## config.mk

```make
export PLATFORM = asap7
export DESIGN_NAME = fetch_stage_flat
export DESIGN_NICKNAME = d
export VERILOG_FILES = /design/src/rtl/fetch_stage_if.sv /design/src/rtl/fetch_stage.sv /design/src/flat_wrapper.sv
export SDC_FILE = /design/constraint.sdc
export NUM_CORES = 1
export LEC_CHECK = 0
export BUFFER_PORTS_ARGS = -buffer_cell BUFx2_ASAP7_75t_R
export CORE_MARGIN = 1.2
export CORE_UTILIZATION = 47
export CORNER = TC
export DETAILED_ROUTE_END_ITERATION = 6
export HOLD_SLACK_MARGIN = 2.0
export PLACE_DENSITY = 0.76
export SYNTH_ARGS = -nofsm -noshare
export SYNTH_HDL_FRONTEND = slang
export SYNTH_SLANG_ARGS = --single-unit
```

## constraint.sdc

```tcl
# times in ps, capacitances in fF
create_clock -name clk -period 895 [get_ports clk]
set_input_delay 44.75 -clock clk [delete_from_list [all_inputs] [get_ports clk]]
set_output_delay 44.75 -clock clk [all_outputs]
set_load 3 [all_outputs]
```

## src/rtl/fetch_stage_if.sv

```systemverilog
// fetch_stage_if: handshake/bus bundle between the fetch stage, its
// instruction memory, the hazard unit and the ID-stage decoder.
//   stall        hazard unit -> fetch : hold PC and IF/ID
//   redirect     ID -> fetch          : branch taken / jump this cycle
//   redirect_pc  ID -> fetch          : redirect target
//   imem_addr    fetch -> imem        : word address (= pc)
//   imem_data    imem -> fetch        : instruction word, same cycle
//   pc           fetch -> observers   : current fetch PC
//   if_id_instr  fetch -> decoder     : latched instruction
//   if_id_pc4    fetch -> decoder     : latched PC+4 of that instruction
//   if_id_valid  fetch -> decoder     : IF/ID holds a real instruction
//   reg_reset    fetch -> decoder     : squash, equals ~if_id_valid
// slave modport is the fetch stage; master modport is its environment.
interface fetch_stage_if;
  logic        stall;
  logic        redirect;
  logic [31:0] redirect_pc;
  logic [31:0] imem_addr;
  logic [31:0] imem_data;
  logic [31:0] pc;
  logic [31:0] if_id_instr;
  logic [31:0] if_id_pc4;
  logic        if_id_valid;
  logic        reg_reset;

  modport slave (
    input  stall, redirect, redirect_pc, imem_data,
    output imem_addr, pc, if_id_instr, if_id_pc4, if_id_valid, reg_reset
  );

  modport master (
    output stall, redirect, redirect_pc, imem_data,
    input  imem_addr, pc, if_id_instr, if_id_pc4, if_id_valid, reg_reset
  );
endinterface

```

## src/rtl/fetch_stage.sv

```systemverilog
// fetch_stage: instruction-fetch stage plus IF/ID pipeline register of the
// 5-stage MIPS pipeline.
// Ports:
//   clk    pipeline clock, all state updates on the rising edge
//   reset  synchronous active-high reset (overrides stall and redirect)
//   bus    fetch_stage_if.slave (stall/redirect in, imem port, IF/ID out)
// Parameters:
//   RESET_PC  PC loaded on reset
//   NOP_WORD  word inserted into IF/ID on a bubble or flush
// Configuration macro:
//   BRANCH_DELAY_SLOT_EN  defined: the instruction fetched alongside a
//   redirect is kept as a valid delay-slot instruction. Undefined (default):
//   that instruction is squashed to NOP_WORD with valid=0.
module fetch_stage #(
  parameter logic [31:0] RESET_PC = 32'h0000_3000,
  parameter logic [31:0] NOP_WORD = 32'h0000_0000
) (
  input logic           clk,
  input logic           reset,
  fetch_stage_if.slave  bus
);

  logic [31:0] pc_q;
  logic [31:0] instr_q;
  logic [31:0] pc4_q;
  logic        valid_q;
  logic [31:0] pc_plus4;
  logic [31:0] target_pc;

  // Sequential successor wraps naturally modulo 2^32. Redirect targets are
  // word-aligned by clearing the two low bits; no range check is applied.
  assign pc_plus4  = pc_q + 32'd4;
  assign target_pc = bus.redirect_pc & ~32'd3;

  // PC and IF/ID register. Priority: reset > stall > redirect > sequential.
  // A redirect seen during a stall is dropped; the stalled ID instruction
  // re-asserts it once the stall clears.
  always_ff @(posedge clk) begin
    if (reset) begin
      pc_q    <= RESET_PC;
      instr_q <= NOP_WORD;
      pc4_q   <= 32'd0;
      valid_q <= 1'b0;
    end else if (!bus.stall) begin
      pc4_q <= pc_plus4;
      if (bus.redirect) begin
        pc_q <= target_pc;
`ifdef BRANCH_DELAY_SLOT_EN
        instr_q <= bus.imem_data;
        valid_q <= 1'b1;
`else
        instr_q <= NOP_WORD;
        valid_q <= 1'b0;
`endif
      end else begin
        pc_q    <= pc_plus4;
        instr_q <= bus.imem_data;
        valid_q <= 1'b1;
      end
    end
  end

  assign bus.imem_addr   = pc_q;
  assign bus.pc          = pc_q;
  assign bus.if_id_instr = instr_q;
  assign bus.if_id_pc4   = pc4_q;
  assign bus.if_id_valid = valid_q;
  assign bus.reg_reset   = ~valid_q;

endmodule

```

## src/flat_wrapper.sv

```systemverilog
// flat-port wrapper written by rule: the top's interface ports become plain ports
module fetch_stage_flat 
#(
  parameter logic [31:0] RESET_PC = 32'h0000_3000,
  parameter logic [31:0] NOP_WORD = 32'h0000_0000
)
  (clk, reset, bus_stall, bus_redirect, bus_redirect_pc, bus_imem_data, bus_imem_addr, bus_pc, bus_if_id_instr, bus_if_id_pc4, bus_if_id_valid, bus_reg_reset);
  fetch_stage_if bus_i ();
  input logic clk;
  input logic reset;
  input wire logic [$bits(bus_i.stall)-1:0] bus_stall;
  input wire logic [$bits(bus_i.redirect)-1:0] bus_redirect;
  input wire logic [$bits(bus_i.redirect_pc)-1:0] bus_redirect_pc;
  input wire logic [$bits(bus_i.imem_data)-1:0] bus_imem_data;
  output wire logic [$bits(bus_i.imem_addr)-1:0] bus_imem_addr;
  output wire logic [$bits(bus_i.pc)-1:0] bus_pc;
  output wire logic [$bits(bus_i.if_id_instr)-1:0] bus_if_id_instr;
  output wire logic [$bits(bus_i.if_id_pc4)-1:0] bus_if_id_pc4;
  output wire logic [$bits(bus_i.if_id_valid)-1:0] bus_if_id_valid;
  output wire logic [$bits(bus_i.reg_reset)-1:0] bus_reg_reset;
  assign bus_i.stall = bus_stall;
  assign bus_i.redirect = bus_redirect;
  assign bus_i.redirect_pc = bus_redirect_pc;
  assign bus_i.imem_data = bus_imem_data;
  assign bus_imem_addr = bus_i.imem_addr;
  assign bus_pc = bus_i.pc;
  assign bus_if_id_instr = bus_i.if_id_instr;
  assign bus_if_id_pc4 = bus_i.if_id_pc4;
  assign bus_if_id_valid = bus_i.if_id_valid;
  assign bus_reg_reset = bus_i.reg_reset;
  fetch_stage #(.RESET_PC(RESET_PC), .NOP_WORD(NOP_WORD)) u_core (.clk(clk), .reset(reset), .bus(bus_i));
endmodule
```

[Word level (Yosys, flattened, before mapping)]
Index checks and enable logic that the tools add are counted.
Storage, ports and cells
  register bits after elaboration: 97
  input port bits: 68
  output and inout bits: 130
  word-level logic and storage cells: 9
Cells by class
  $add $sub $neg: 1
  mux-type cells: 3
  bitwise operators: 1
Operator list (count)
  two-way mux 32 bit: 2
  adder 32 x 3 -> 32 bit, second input constant: 1
  two-way mux 1 bit: 1
  NOT 1 bit: 1

[Longest topological paths before layout]
Gate-level depths: netlist (run 1).
  depth in word-level cells: 2
  depth in mapped cells: 7
  gate-level depth less buffers: 5

[Worst setup path before layout (run 1)]
OpenSTA, ideal clock, no wires.
  path type: reg2reg
  start point: reg u_core.pc_q[3] (netlist: u_core.bus.imem_addr[3])
  end point: reg u_core.pc_q[20] (netlist: u_core.bus.imem_addr[20])
  library setup time: 20.5 ps
  data arrival time: 288.1 ps
  required time: 874.5 ps
  slack: 586.5 ps
  cell stages (with the launch flop): 8
  path buffers: 2
  clock period less this slack: 308.5 ps
  cell sequence: DFFHQNx1 > BUFx3 > OR5x1 > OR3x1 > BUFx3 > OR4x1 > NAND3x1 > AND4x2
Between the ends
  word-level cells in the longest chain between the ends: 2
Ends and longest elaborated chain
  start, declared: RTL line fetch_stage.sv:23  | logic [31:0] pc_q;
  start signal, assigned: RTL line fetch_stage.sv:47  | pc_q <= target_pc;
  start signal, assigned: RTL line fetch_stage.sv:56  | pc_q <= pc_plus4;
  adder 32 x 3 -> 32 bit: RTL line fetch_stage.sv:32  | assign pc_plus4 = pc_q + 32'd4;
  two-way mux 32 bit: RTL line fetch_stage.sv:46  | if (bus.redirect) begin
No other way between the ends.
A chain may end at the register's enable or synchronous reset.

[Worst setup path after layout (run 1)]
  start point: reg u_core.pc_q[2] (netlist: u_core.bus.imem_addr[2])
  end point: reg u_core.pc4_q[31] (netlist: u_core.bus.if_id_pc4[31])
Between the ends
  word-level cells in the longest chain between the ends: 1
Ends and longest elaborated chain
  adder 32 x 3 -> 32 bit: RTL line fetch_stage.sv:32
  end signal, assigned: RTL line fetch_stage.sv:45  | pc4_q <= pc_plus4;
  end, declared: RTL line fetch_stage.sv:25  | logic [31:0] pc4_q;
No other way between the ends.

==> results of run 1 <==
-- sequential cells by signal, summed over array words and instances, names as in the netlist --
register	count
u_core.bus.imem_addr	30
u_core.bus.if_id_instr	32
u_core.bus.if_id_pc4	30
u_core.bus.if_id_valid	1
-- final cells by class --
class / instances / area (um^2)
clock buffer: 14 / 1.74
clock inverter: 2 / 0.146
fill: 803 / 68.5
inverter: 98 / 4.30
multi-input combinational: 344 / 37.3
sequential: 93 / 27.1
tap: 92 / 2.68
tie: 6 / 0.262
timing repair buffer: 194 / 14.2
-- worst min-delay path: stages --
cell and delay (ps):
BUFx2 16, AOI21x1 12, AOI221x1 14
-- metal layers --
layer	up-vias	share of wire [%]	global-route usage [%]
M2	3013	40	20.3
M6	0	0	0
M5	0	5.2	3.63
M4	93	10	3.29
M7	-	0	0
M1	2264	-	-
M3	369	44	17.1
-- power groups by stage --
stage	Combinational, mW	Clock, mW	Sequential (mW)
after floorplan	0.0436	0	0.138
after global placement	0.0555	0	0.139
after detailed placement	0.0559	0	0.139
after CTS	0.0562	0.0785	0.134
after global routing	0.0588	0.0825	0.135
final	0.0559	0.0779	0.134
-- placed cells by master, fill, tap and decap left out, drive strengths merged, types with 6 or more instances in the layout --
cell type    n
AO21        25
AOI21       21
AO32         6
AO22        35
NOR2        18
DFFHQN      93
OR2          6
OA21        25
NAND2       28
OA211       14
OR3         29
AND2        54
OR4         14
TIELO        6
XNOR2       14
OAI21       10
AND3        10
BUF        208
NOR3         6
INV        100
-- cells by family (layout without fill, tap and decap cells) --
| family | Yosys count | count (layout) |
|---|---|---|
| AO/OA/AOI/OAI | 154 | 154 |
| buffers and inverters | 181 | 308 |
| other | 1 | 6 |
| AND/OR/NAND/NOR | 175 | 175 |
| flip-flops | 93 | 93 |
| XOR/XNOR | 15 | 15 |
-- worst max-delay path by stage --
stage                               end  cells past startpoint
2_1_floorplan  u_core.bus.imem_addr[20]                      7
3_3_place_gp   u_core.bus.if_id_pc4[31]                      5
3_5_place_dp   u_core.bus.if_id_pc4[31]                      5
4_1_cts        u_core.bus.if_id_pc4[31]                      5
5_1_grt        u_core.bus.if_id_pc4[31]                      5
6_report       u_core.bus.if_id_pc4[31]                      5
-- metrics by stage --
stage / hold slack [ps] / cell area [um^2]
after floorplan: 54.7 / 75.2
after global routing: 2.59 / 87.8
final: 3.88 / 87.8
after CTS: 2.25 / 87.6
after global placement: 64.7 / 85.8
after detailed placement: 63.6 / 85.8
-- cell usage after synthesis (all sizes together) (10+ instances only) --
master   n  area, um^2
OR4     14        1.43
NOR2    18        1.57
AOI21   21        2.45
OR3     29        2.55
OA21    25        2.55
AND2    54        4.72
INV     98        4.29
XNOR2   14        2.26
AND3    10       0.875
OA211   14        1.63
NAND2   28        2.45
AO21    25        2.19
OAI21   10        1.17
BUF     83        6.20
AO22    35        4.59
DFFHQN  93        27.1
==> reports/metrics.csv, run 1 <==
metric,value,unit
status,"complete, no violations",
grt_first_pass_wirelength,2670,um
grt_pass1_vias,5453,
critPathLaunchType,flop,
ant_nets,0,
cts_tree,done,
hold_class,in2reg,
row_count,46,
final.min_clock_period,412,ps
viasPerCell,6.81,
switching_power,0.0773,mW
slew_violations,0,
critPathSlowestCell,OR5x1,
drtIter0Drc,133,
synth_simple_gate_area_share,21.8,%
m4_length,177,um
totalWireLength,1720,um
setup_viol,0,
synth_warnings,1,
synth_comb_area_leader,compound AO/OA/AOI/OAI gates,
yosysUniqueCellTypes,36,
cp-startpoint,u_core.bus.imem_addr[2],
dp_cells,825,
cts.sinks,93,
rsz0062_at_grt,false,
switching_share,28.8,%
htree_levels,3,
cts.repair.resized,0,
clk_path_buf_depth,2,
rrSetupSlack,483,ps
area_growth,17.1,%
tightest_slew,228,ps
post-route-util,56.2,%
p_clk_share,29.1,%
criticalPathCategory,reg2reg,
cp.arrival,463,ps
antenna_cells,0,
setup_ws,483,ps
grt_max_degree,77,
fin_cells,843,
pre_cts_ws,488,ps
cts_buffers,9,
synth_area,75.0,um^2
crit_path_max_incr_delay,96,ps
core,156,um^2
path_max_fanout,14,
vdd_drop_max,902,uV
hpwl,1230,um
die-height,15.0,um
ys_seq_area_share,36.2,%
io_buffers,189,
avgSynthCellArea,0.121,um^2
worstRegToRegCells,5,
cp.required,947,ps
pwr-share-comb,20.9,%
cap_violations,0,
r2r-start,u_core.bus.imem_addr[2],
worstSkewPairLatency,67,ps
synth_compound_area_share,24.8,%
wl_m2,692,um
finalPower,0.268,mW
track_usage,9.05,%
power_density,3050,nW/um^2
min_from,bus_redirect_pc[23],
grt_overflow,0,
drc,0,
p_seq_share,50.1,%
maxSlewHeadroom,28.7,%
initial_core_util,48.0,%
ys_ff_latch,93,
clk_pin_slew,29,ps
postCtsSetupRepairBufs,0,
p_int,0.191,mW
vias,5739,
holdBufCountCts,0,
worstPathCellList,OR5x1 -> OR3x1 -> NOR3x1 -> AND5x1 -> AO221x1,
r2r-end,u_core.bus.if_id_pc4[31],
place_congestion,0.540,
hold_end,u_core.bus.imem_addr[23],
async_flop_share,0,%
die_x,15.0,um
period_share,46.0,%
whs_path_depth,3,
fin_skew,5.29,ps
first_pass_iters,4,
boundaryPins,198,
final_layout_size_suffix_gt1_share,43.9,%
path_buf_inv,0,
wl_m3,763,um
synthFlopType,DFFHQNx1,
clockRootBuffer,BUFx4,
dieArea,226,um^2
synth_xor_area_share,3.23,%
cp_top_family,simple AND/OR/NAND/NOR gates,
finalSetupTns,0,ps
final_nets,814,
syn_inst,619,
p_leak,77.0,nW
routedWlPerCell,2.04,um
synthAdderAreaFrac,0,%
max_freq,2430,MHz
crit_path_end_kind,flop,
hold_viol_final,0,
No activity file was read; power rests on OpenSTA's default activity.
==> run 2: changes to the inputs <==
clock period = 420 ps   (was 895 ps; I/O delays follow)
==> reports/metrics.csv, run 2 (synthesis results as in run 1) <==
metric,value,unit,change
cp.arrival,424,ps,-39 ps
max_freq,2690,MHz,+11%
layout_common_cells,"245 x BUFx2, 97 x INVx1, 93 x DFFHQNx1",,
clk_pin_slew,28,ps,about the same
place_congestion,0.541,,+0.22%
row_count,46,,unchanged
worstRegToRegCells,5,,unchanged
m4_length,187,um,+5.6%
switching_share,27.8,%,-1.1 points
core,156,um^2,unchanged
post-route-util,59.3,%,+3.2 points
pwr-share-comb,21.5,%,+0.6 points
clockRootBuffer,BUFx4,,
seq_area,27.1,um^2,unchanged
drc,0,,unchanged
status,"complete, no violations",,
layout_commonest_cell,BUFx2,,
critPathSlowestCell,DFFHQNx1,,
criticalPathCategory,reg2reg,,
tightest_slew,186,ps,-42.7 ps
final_layout_size_suffix_gt1_share,48.2,%,+4.2 points
power_density,6490,nW/um^2,+110%
viasPerCell,6.71,,-1.4%
r2r-start,u_core.bus.imem_addr[3],,
holdBufCountCts,56,,+56
rsz0062_at_grt,false,,
ant_nets,0,,unchanged
largest_reg_flops,32,,unchanged
wl_m3,828,um,+8.5%
grt_first_pass_wirelength,2850,um,+6.5%
cap_violations,0,,unchanged
vdd_drop_max,2110,uV,+130%
worstSkewPairLatency,66,ps,about the same
die_x,15.0,um,unchanged
drtIter0Drc,117,,-12%
p_clk_share,31.1,%,+2.0 points
hold_viol_final,0,,unchanged
cts_tree,done,,
die-height,15.0,um,unchanged
fin_skew,5.00,ps,-0.290 ps
period_share,88.5,%,+42 points
path_max_fanout,13,,-1
boundaryPins,198,,unchanged
dieArea,226,um^2,unchanged
finalSetupTns,0,ps,unchanged
crit_path_end_kind,flop,,
setup_viol,0,,unchanged
first_pass_iters,4,,unchanged
p_seq_share,47.4,%,-2.7 points
totalWireLength,1780,um,+3.5%
critPathLaunchType,flop,,
hold_ws,6.04,ps,+2.16 ps
p_int,0.435,mW,+130%
grt_overflow,0,,unchanged
rrSetupSlack,48,ps,-435 ps
maxSlewHeadroom,42.0,%,+13 points
postCtsSetupRepairBufs,0,,unchanged
final_nets,875,,+7.5%
crit_path_max_incr_delay,80,ps,-15 ps
switching_power,0.167,mW,+120%
hpwl,1280,um,+4.3%
initial_core_util,48.0,%,unchanged
whs_path_depth,5,,+2
routedWlPerCell,1.97,um,-3.4%
htree_levels,3,,unchanged
nFillCells,804,,+0.12%
cts_buffers,9,,unchanged
area_growth,23.7,%,
grt_pass1_vias,5833,,+7.0%
cp.required,472,ps,-474 ps
final.min_clock_period,372,ps,-40.0 ps
track_usage,9.60,%,+0.55 points
r2r-end,u_core.bus.imem_addr[31],,
slew_violations,0,,unchanged
cts.sinks,93,,unchanged
worstPathCellList,OR5x1 -> OR3x1 -> NOR3x1 -> AND4x1 -> OA31x2,,
antenna_cells,0,,unchanged
min_from,bus_redirect_pc[10],,
vias,6066,,+5.7%
grt_max_degree,65,,-16%
wl_m2,688,um,-0.58%
hold_class,in2reg,,
cts.repair.resized,0,,unchanged
hold_end,u_core.bus.imem_addr[10],,
p_leak,82.3,nW,+6.9%
clk_path_buf_depth,2,,unchanged
io_buffers,189,,unchanged
multi_input_area,37.3,um^2,unchanged
-- run 2: cell types whose count changed in the layout (fill, tap and decap cells not counted) --
cell	previous run	this run
BUFx10	0	2
BUFx6f	0	1
INVx3	2	0
BUFx3	4	9
BUFx2	192	245
BUFx4f	2	4
-- run 2: area by class of cell --
cell class / count / area share (%)
Inverter: 98 / 4.64
Sequential cell: 93 / 29.2
Tap cell: 92 / 2.89
Clock buffer: 16 / 2.41
Multi-Input combinational cell: 344 / 40.3
Tie cell: 6 / 0.283
Timing Repair Buffer: 255 / 20.3
-- run 2: worst max path at each step --
stage                            startpoint                  endpoint  slack [ps]  cells past startpoint
global route        u_core.bus.imem_addr[3]  u_core.bus.if_id_pc4[31]          38                      5
finish              u_core.bus.imem_addr[3]  u_core.bus.imem_addr[31]          48                      5
global placement    u_core.bus.imem_addr[3]  u_core.bus.if_id_pc4[31]          60                      5
CTS                 u_core.bus.imem_addr[3]  u_core.bus.if_id_pc4[31]          52                      5
detailed placement  u_core.bus.imem_addr[3]  u_core.bus.imem_addr[31]          54                      5
floorplan           u_core.bus.imem_addr[3]  u_core.bus.imem_addr[20]         111                      7
-- run 2: critical path: cells and delay by family, from the launching register on --
family          cells  cell delay (ps)
flops               1               80
compound gates      1               29
simple gates        4              241
-- run 2: routing by layer --
layer	part of all wire (%)	track usage, %
M5	4.4	3.14
M2	39	21.7
M4	10	3.15
M6	0	0
M7	0	0
M3	46	18.8
-- run 2: power groups by stage --
stage | clock network [mW] | registers (mW) | logic, mW
6_report | 0.188 | 0.285 | 0.129
5_1_grt | 0.197 | 0.286 | 0.136
4_1_cts | 0.190 | 0.285 | 0.130
3_5_place_dp | 0 | 0.296 | 0.120
3_3_place_gp | 0 | 0.296 | 0.120
2_1_floorplan | 0 | 0.294 | 0.0929
-- run 2: per-stage QoR --
| stage | cell area, um^2 | instances | setup WS [ps] | total power, mW |
|---|---|---|---|---|
| 6_report | 92.7 | 904 | 48.5 | 0.602 |
| 5_1_grt | 92.7 | 904 | 38.2 | 0.619 |
| 4_1_cts | 92.7 | 903 | 52.2 | 0.605 |
| 3_5_place_dp | 86.3 | 831 | 54.4 | 0.417 |
| 3_3_place_gp | 86.3 | 831 | 59.8 | 0.416 |
| 2_1_floorplan | 75.2 | 624 | 111 | 0.387 |
==> run 3: changes to the inputs <==
ABC_CLOCK_PERIOD_IN_PS = 420   (was default)
BUFFER_PORTS_ARGS = -buffer_cell BUFx4_ASAP7_75t_R   (was -buffer_cell BUFx2_ASAP7_75t_R)
==> reports/metrics.csv, run 3 (synthesis results as in run 1) <==
metric,value,unit,change
grt_first_pass_wirelength,2930,um,+2.8%
totalWireLength,1850,um,+3.9%
path_max_fanout,13,,unchanged
boundaryPins,198,,unchanged
drtIter0Drc,118,,+0.85%
path_buf_inv,0,,unchanged
largest_reg_flops,32,,unchanged
setup_viol,0,,unchanged
nFillCells,791,,-1.6%
grt_overflow,0,,unchanged
crit_path_end_kind,flop,,
slew_violations,0,,unchanged
critPathSlowestCell,OR3x1,,
vdd_drop_max,1980,uV,-6.0%
core,156,um^2,unchanged
fin_cells,896,,-0.88%
clk_pin_slew,28,ps,about the same
final_nets,867,,-0.91%
tightest_slew,191,ps,+5.32 ps
io_buffers,189,,unchanged
viasPerCell,6.76,,+0.71%
cp_top_family,simple AND/OR/NAND/NOR gates,,
hold_viol_final,0,,unchanged
hold_class,in2reg,,
track_usage,9.86,%,+0.27 points
final_layout_size_suffix_gt1_share,47.6,%,-0.52 points
power_density,6240,nW/um^2,-4.0%
die-height,15.0,um,unchanged
grt_pass1_vias,5827,,-0.10%
layout_common_cells,"198 x BUFx4, 97 x INVx1, 93 x DFFHQNx1",,
final.min_clock_period,369,ps,-2.25 ps
htree_levels,3,,unchanged
period_share,87.9,%,-0.54 points
cts_tree,done,,
worstSkewPairLatency,66,ps,about the same
post-route-util,62.4,%,+3.0 points
layout_commonest_cell,BUFx4,,
cts.sinks,93,,unchanged
cap_violations,0,,unchanged
cts_buffers,9,,unchanged
fin_skew,4.59,ps,-0.413 ps
initial_core_util,48.0,%,unchanged
die_x,15.0,um,unchanged
row_count,46,,unchanged
crit_path_max_incr_delay,84,ps,+3 ps
critPathLaunchType,flop,,
worstPathCellList,OR5x1 -> OR3x1 -> NOR3x1 -> AND5x1 -> AO221x1,,
first_pass_iters,4,,unchanged
grt_max_degree,93,,+43%
place_congestion,0.547,,+1.0%
maxSlewHeadroom,40.4,%,-1.7 points
antenna_cells,0,,unchanged
placed_area,91.8,um^2,+6.3%
dieArea,226,um^2,unchanged
ant_nets,0,,unchanged
clk_path_buf_depth,2,,unchanged
cp.required,473,ps,about the same
rsz0062_at_grt,false,,
hpwl,1320,um,+3.1%
vias,6055,,-0.18%
area_growth,30.0,%,
dp_cells,830,,-0.12%
cp.arrival,422,ps,-2 ps
criticalPathCategory,reg2reg,,
max_freq,2710,MHz,+0.61%
drc,0,,unchanged
routedWlPerCell,2.07,um,+4.8%
stdcell_area,97.5,um^2,+5.1%
status,"complete, no violations",,
clockRootBuffer,BUFx4,,
finalSetupTns,0,ps,unchanged
p_leak,94.5,nW,+15%
run 3: repair_timing:
action | 4_1_cts | 5_1_grt
hold buffers | 47 | 3
resized for setup | 0 | 0
setup buffers | 0 | 0
setup endpoints to repair | 0 | 0
hold endpoints to repair | 46 | 3
run 3: worst paths after layout:
kind	start	to	slack, ps	depth (start not counted)
max reg2reg	u_core.bus.imem_addr[5]	u_core.bus.if_id_pc4[31]	51	5
min	bus_redirect_pc[23]	u_core.bus.imem_addr[23]	5	4
max	u_core.bus.imem_addr[5]	u_core.bus.if_id_pc4[31]	51	5
min reg2reg	u_core.bus.imem_addr[6]	u_core.bus.imem_addr[6]	64	1
run 3: final cells by class:
| type | count | area (um^2) | area share, % |
|---|---|---|---|
| clock buffers | 15 | 1.98 | 2.03 |
| clock inverters | 1 | 0.0729 | 0.0748 |
| inverters | 98 | 4.30 | 4.41 |
| tie cells | 6 | 0.262 | 0.269 |
| flip-flops and latches | 93 | 27.1 | 27.8 |
| multi-input cells | 344 | 37.3 | 38.3 |
| well taps | 92 | 2.68 | 2.75 |
| repair buffers | 247 | 23.7 | 24.3 |
run 3: metal layers:
metal,track usage [%],wire length (um)
M2,22.4,732
M3,18.7,844
M7,0,0
M4,3.74,189
M6,0,0
M5,3.34,86
run 3: worst reg2reg max path: cells and delay by family (launching register included):
kind	cells	stage delay, ps
AND/OR/NAND/NOR	4	268
AO/OA/AOI/OAI	1	21
flip-flops	1	67
run 3: stage by stage:
stage / setup slack [ps] / hold slack (ps) / power, mW
after floorplan: 111 / 31.0 / 0.387
after global placement: 60.1 / 57.8 / 0.432
after detailed placement: 55.8 / 57.6 / 0.433
after CTS: 55.2 / 2.02 / 0.610
after global routing: 39.2 / 3.72 / 0.624
final: 50.7 / 4.97 / 0.608
run 3: power breakdown:
group	switching, mW	internal [mW]
registers	0.00969	0.275
logic	0.0698	0.0760
clock network	0.0885	0.0885
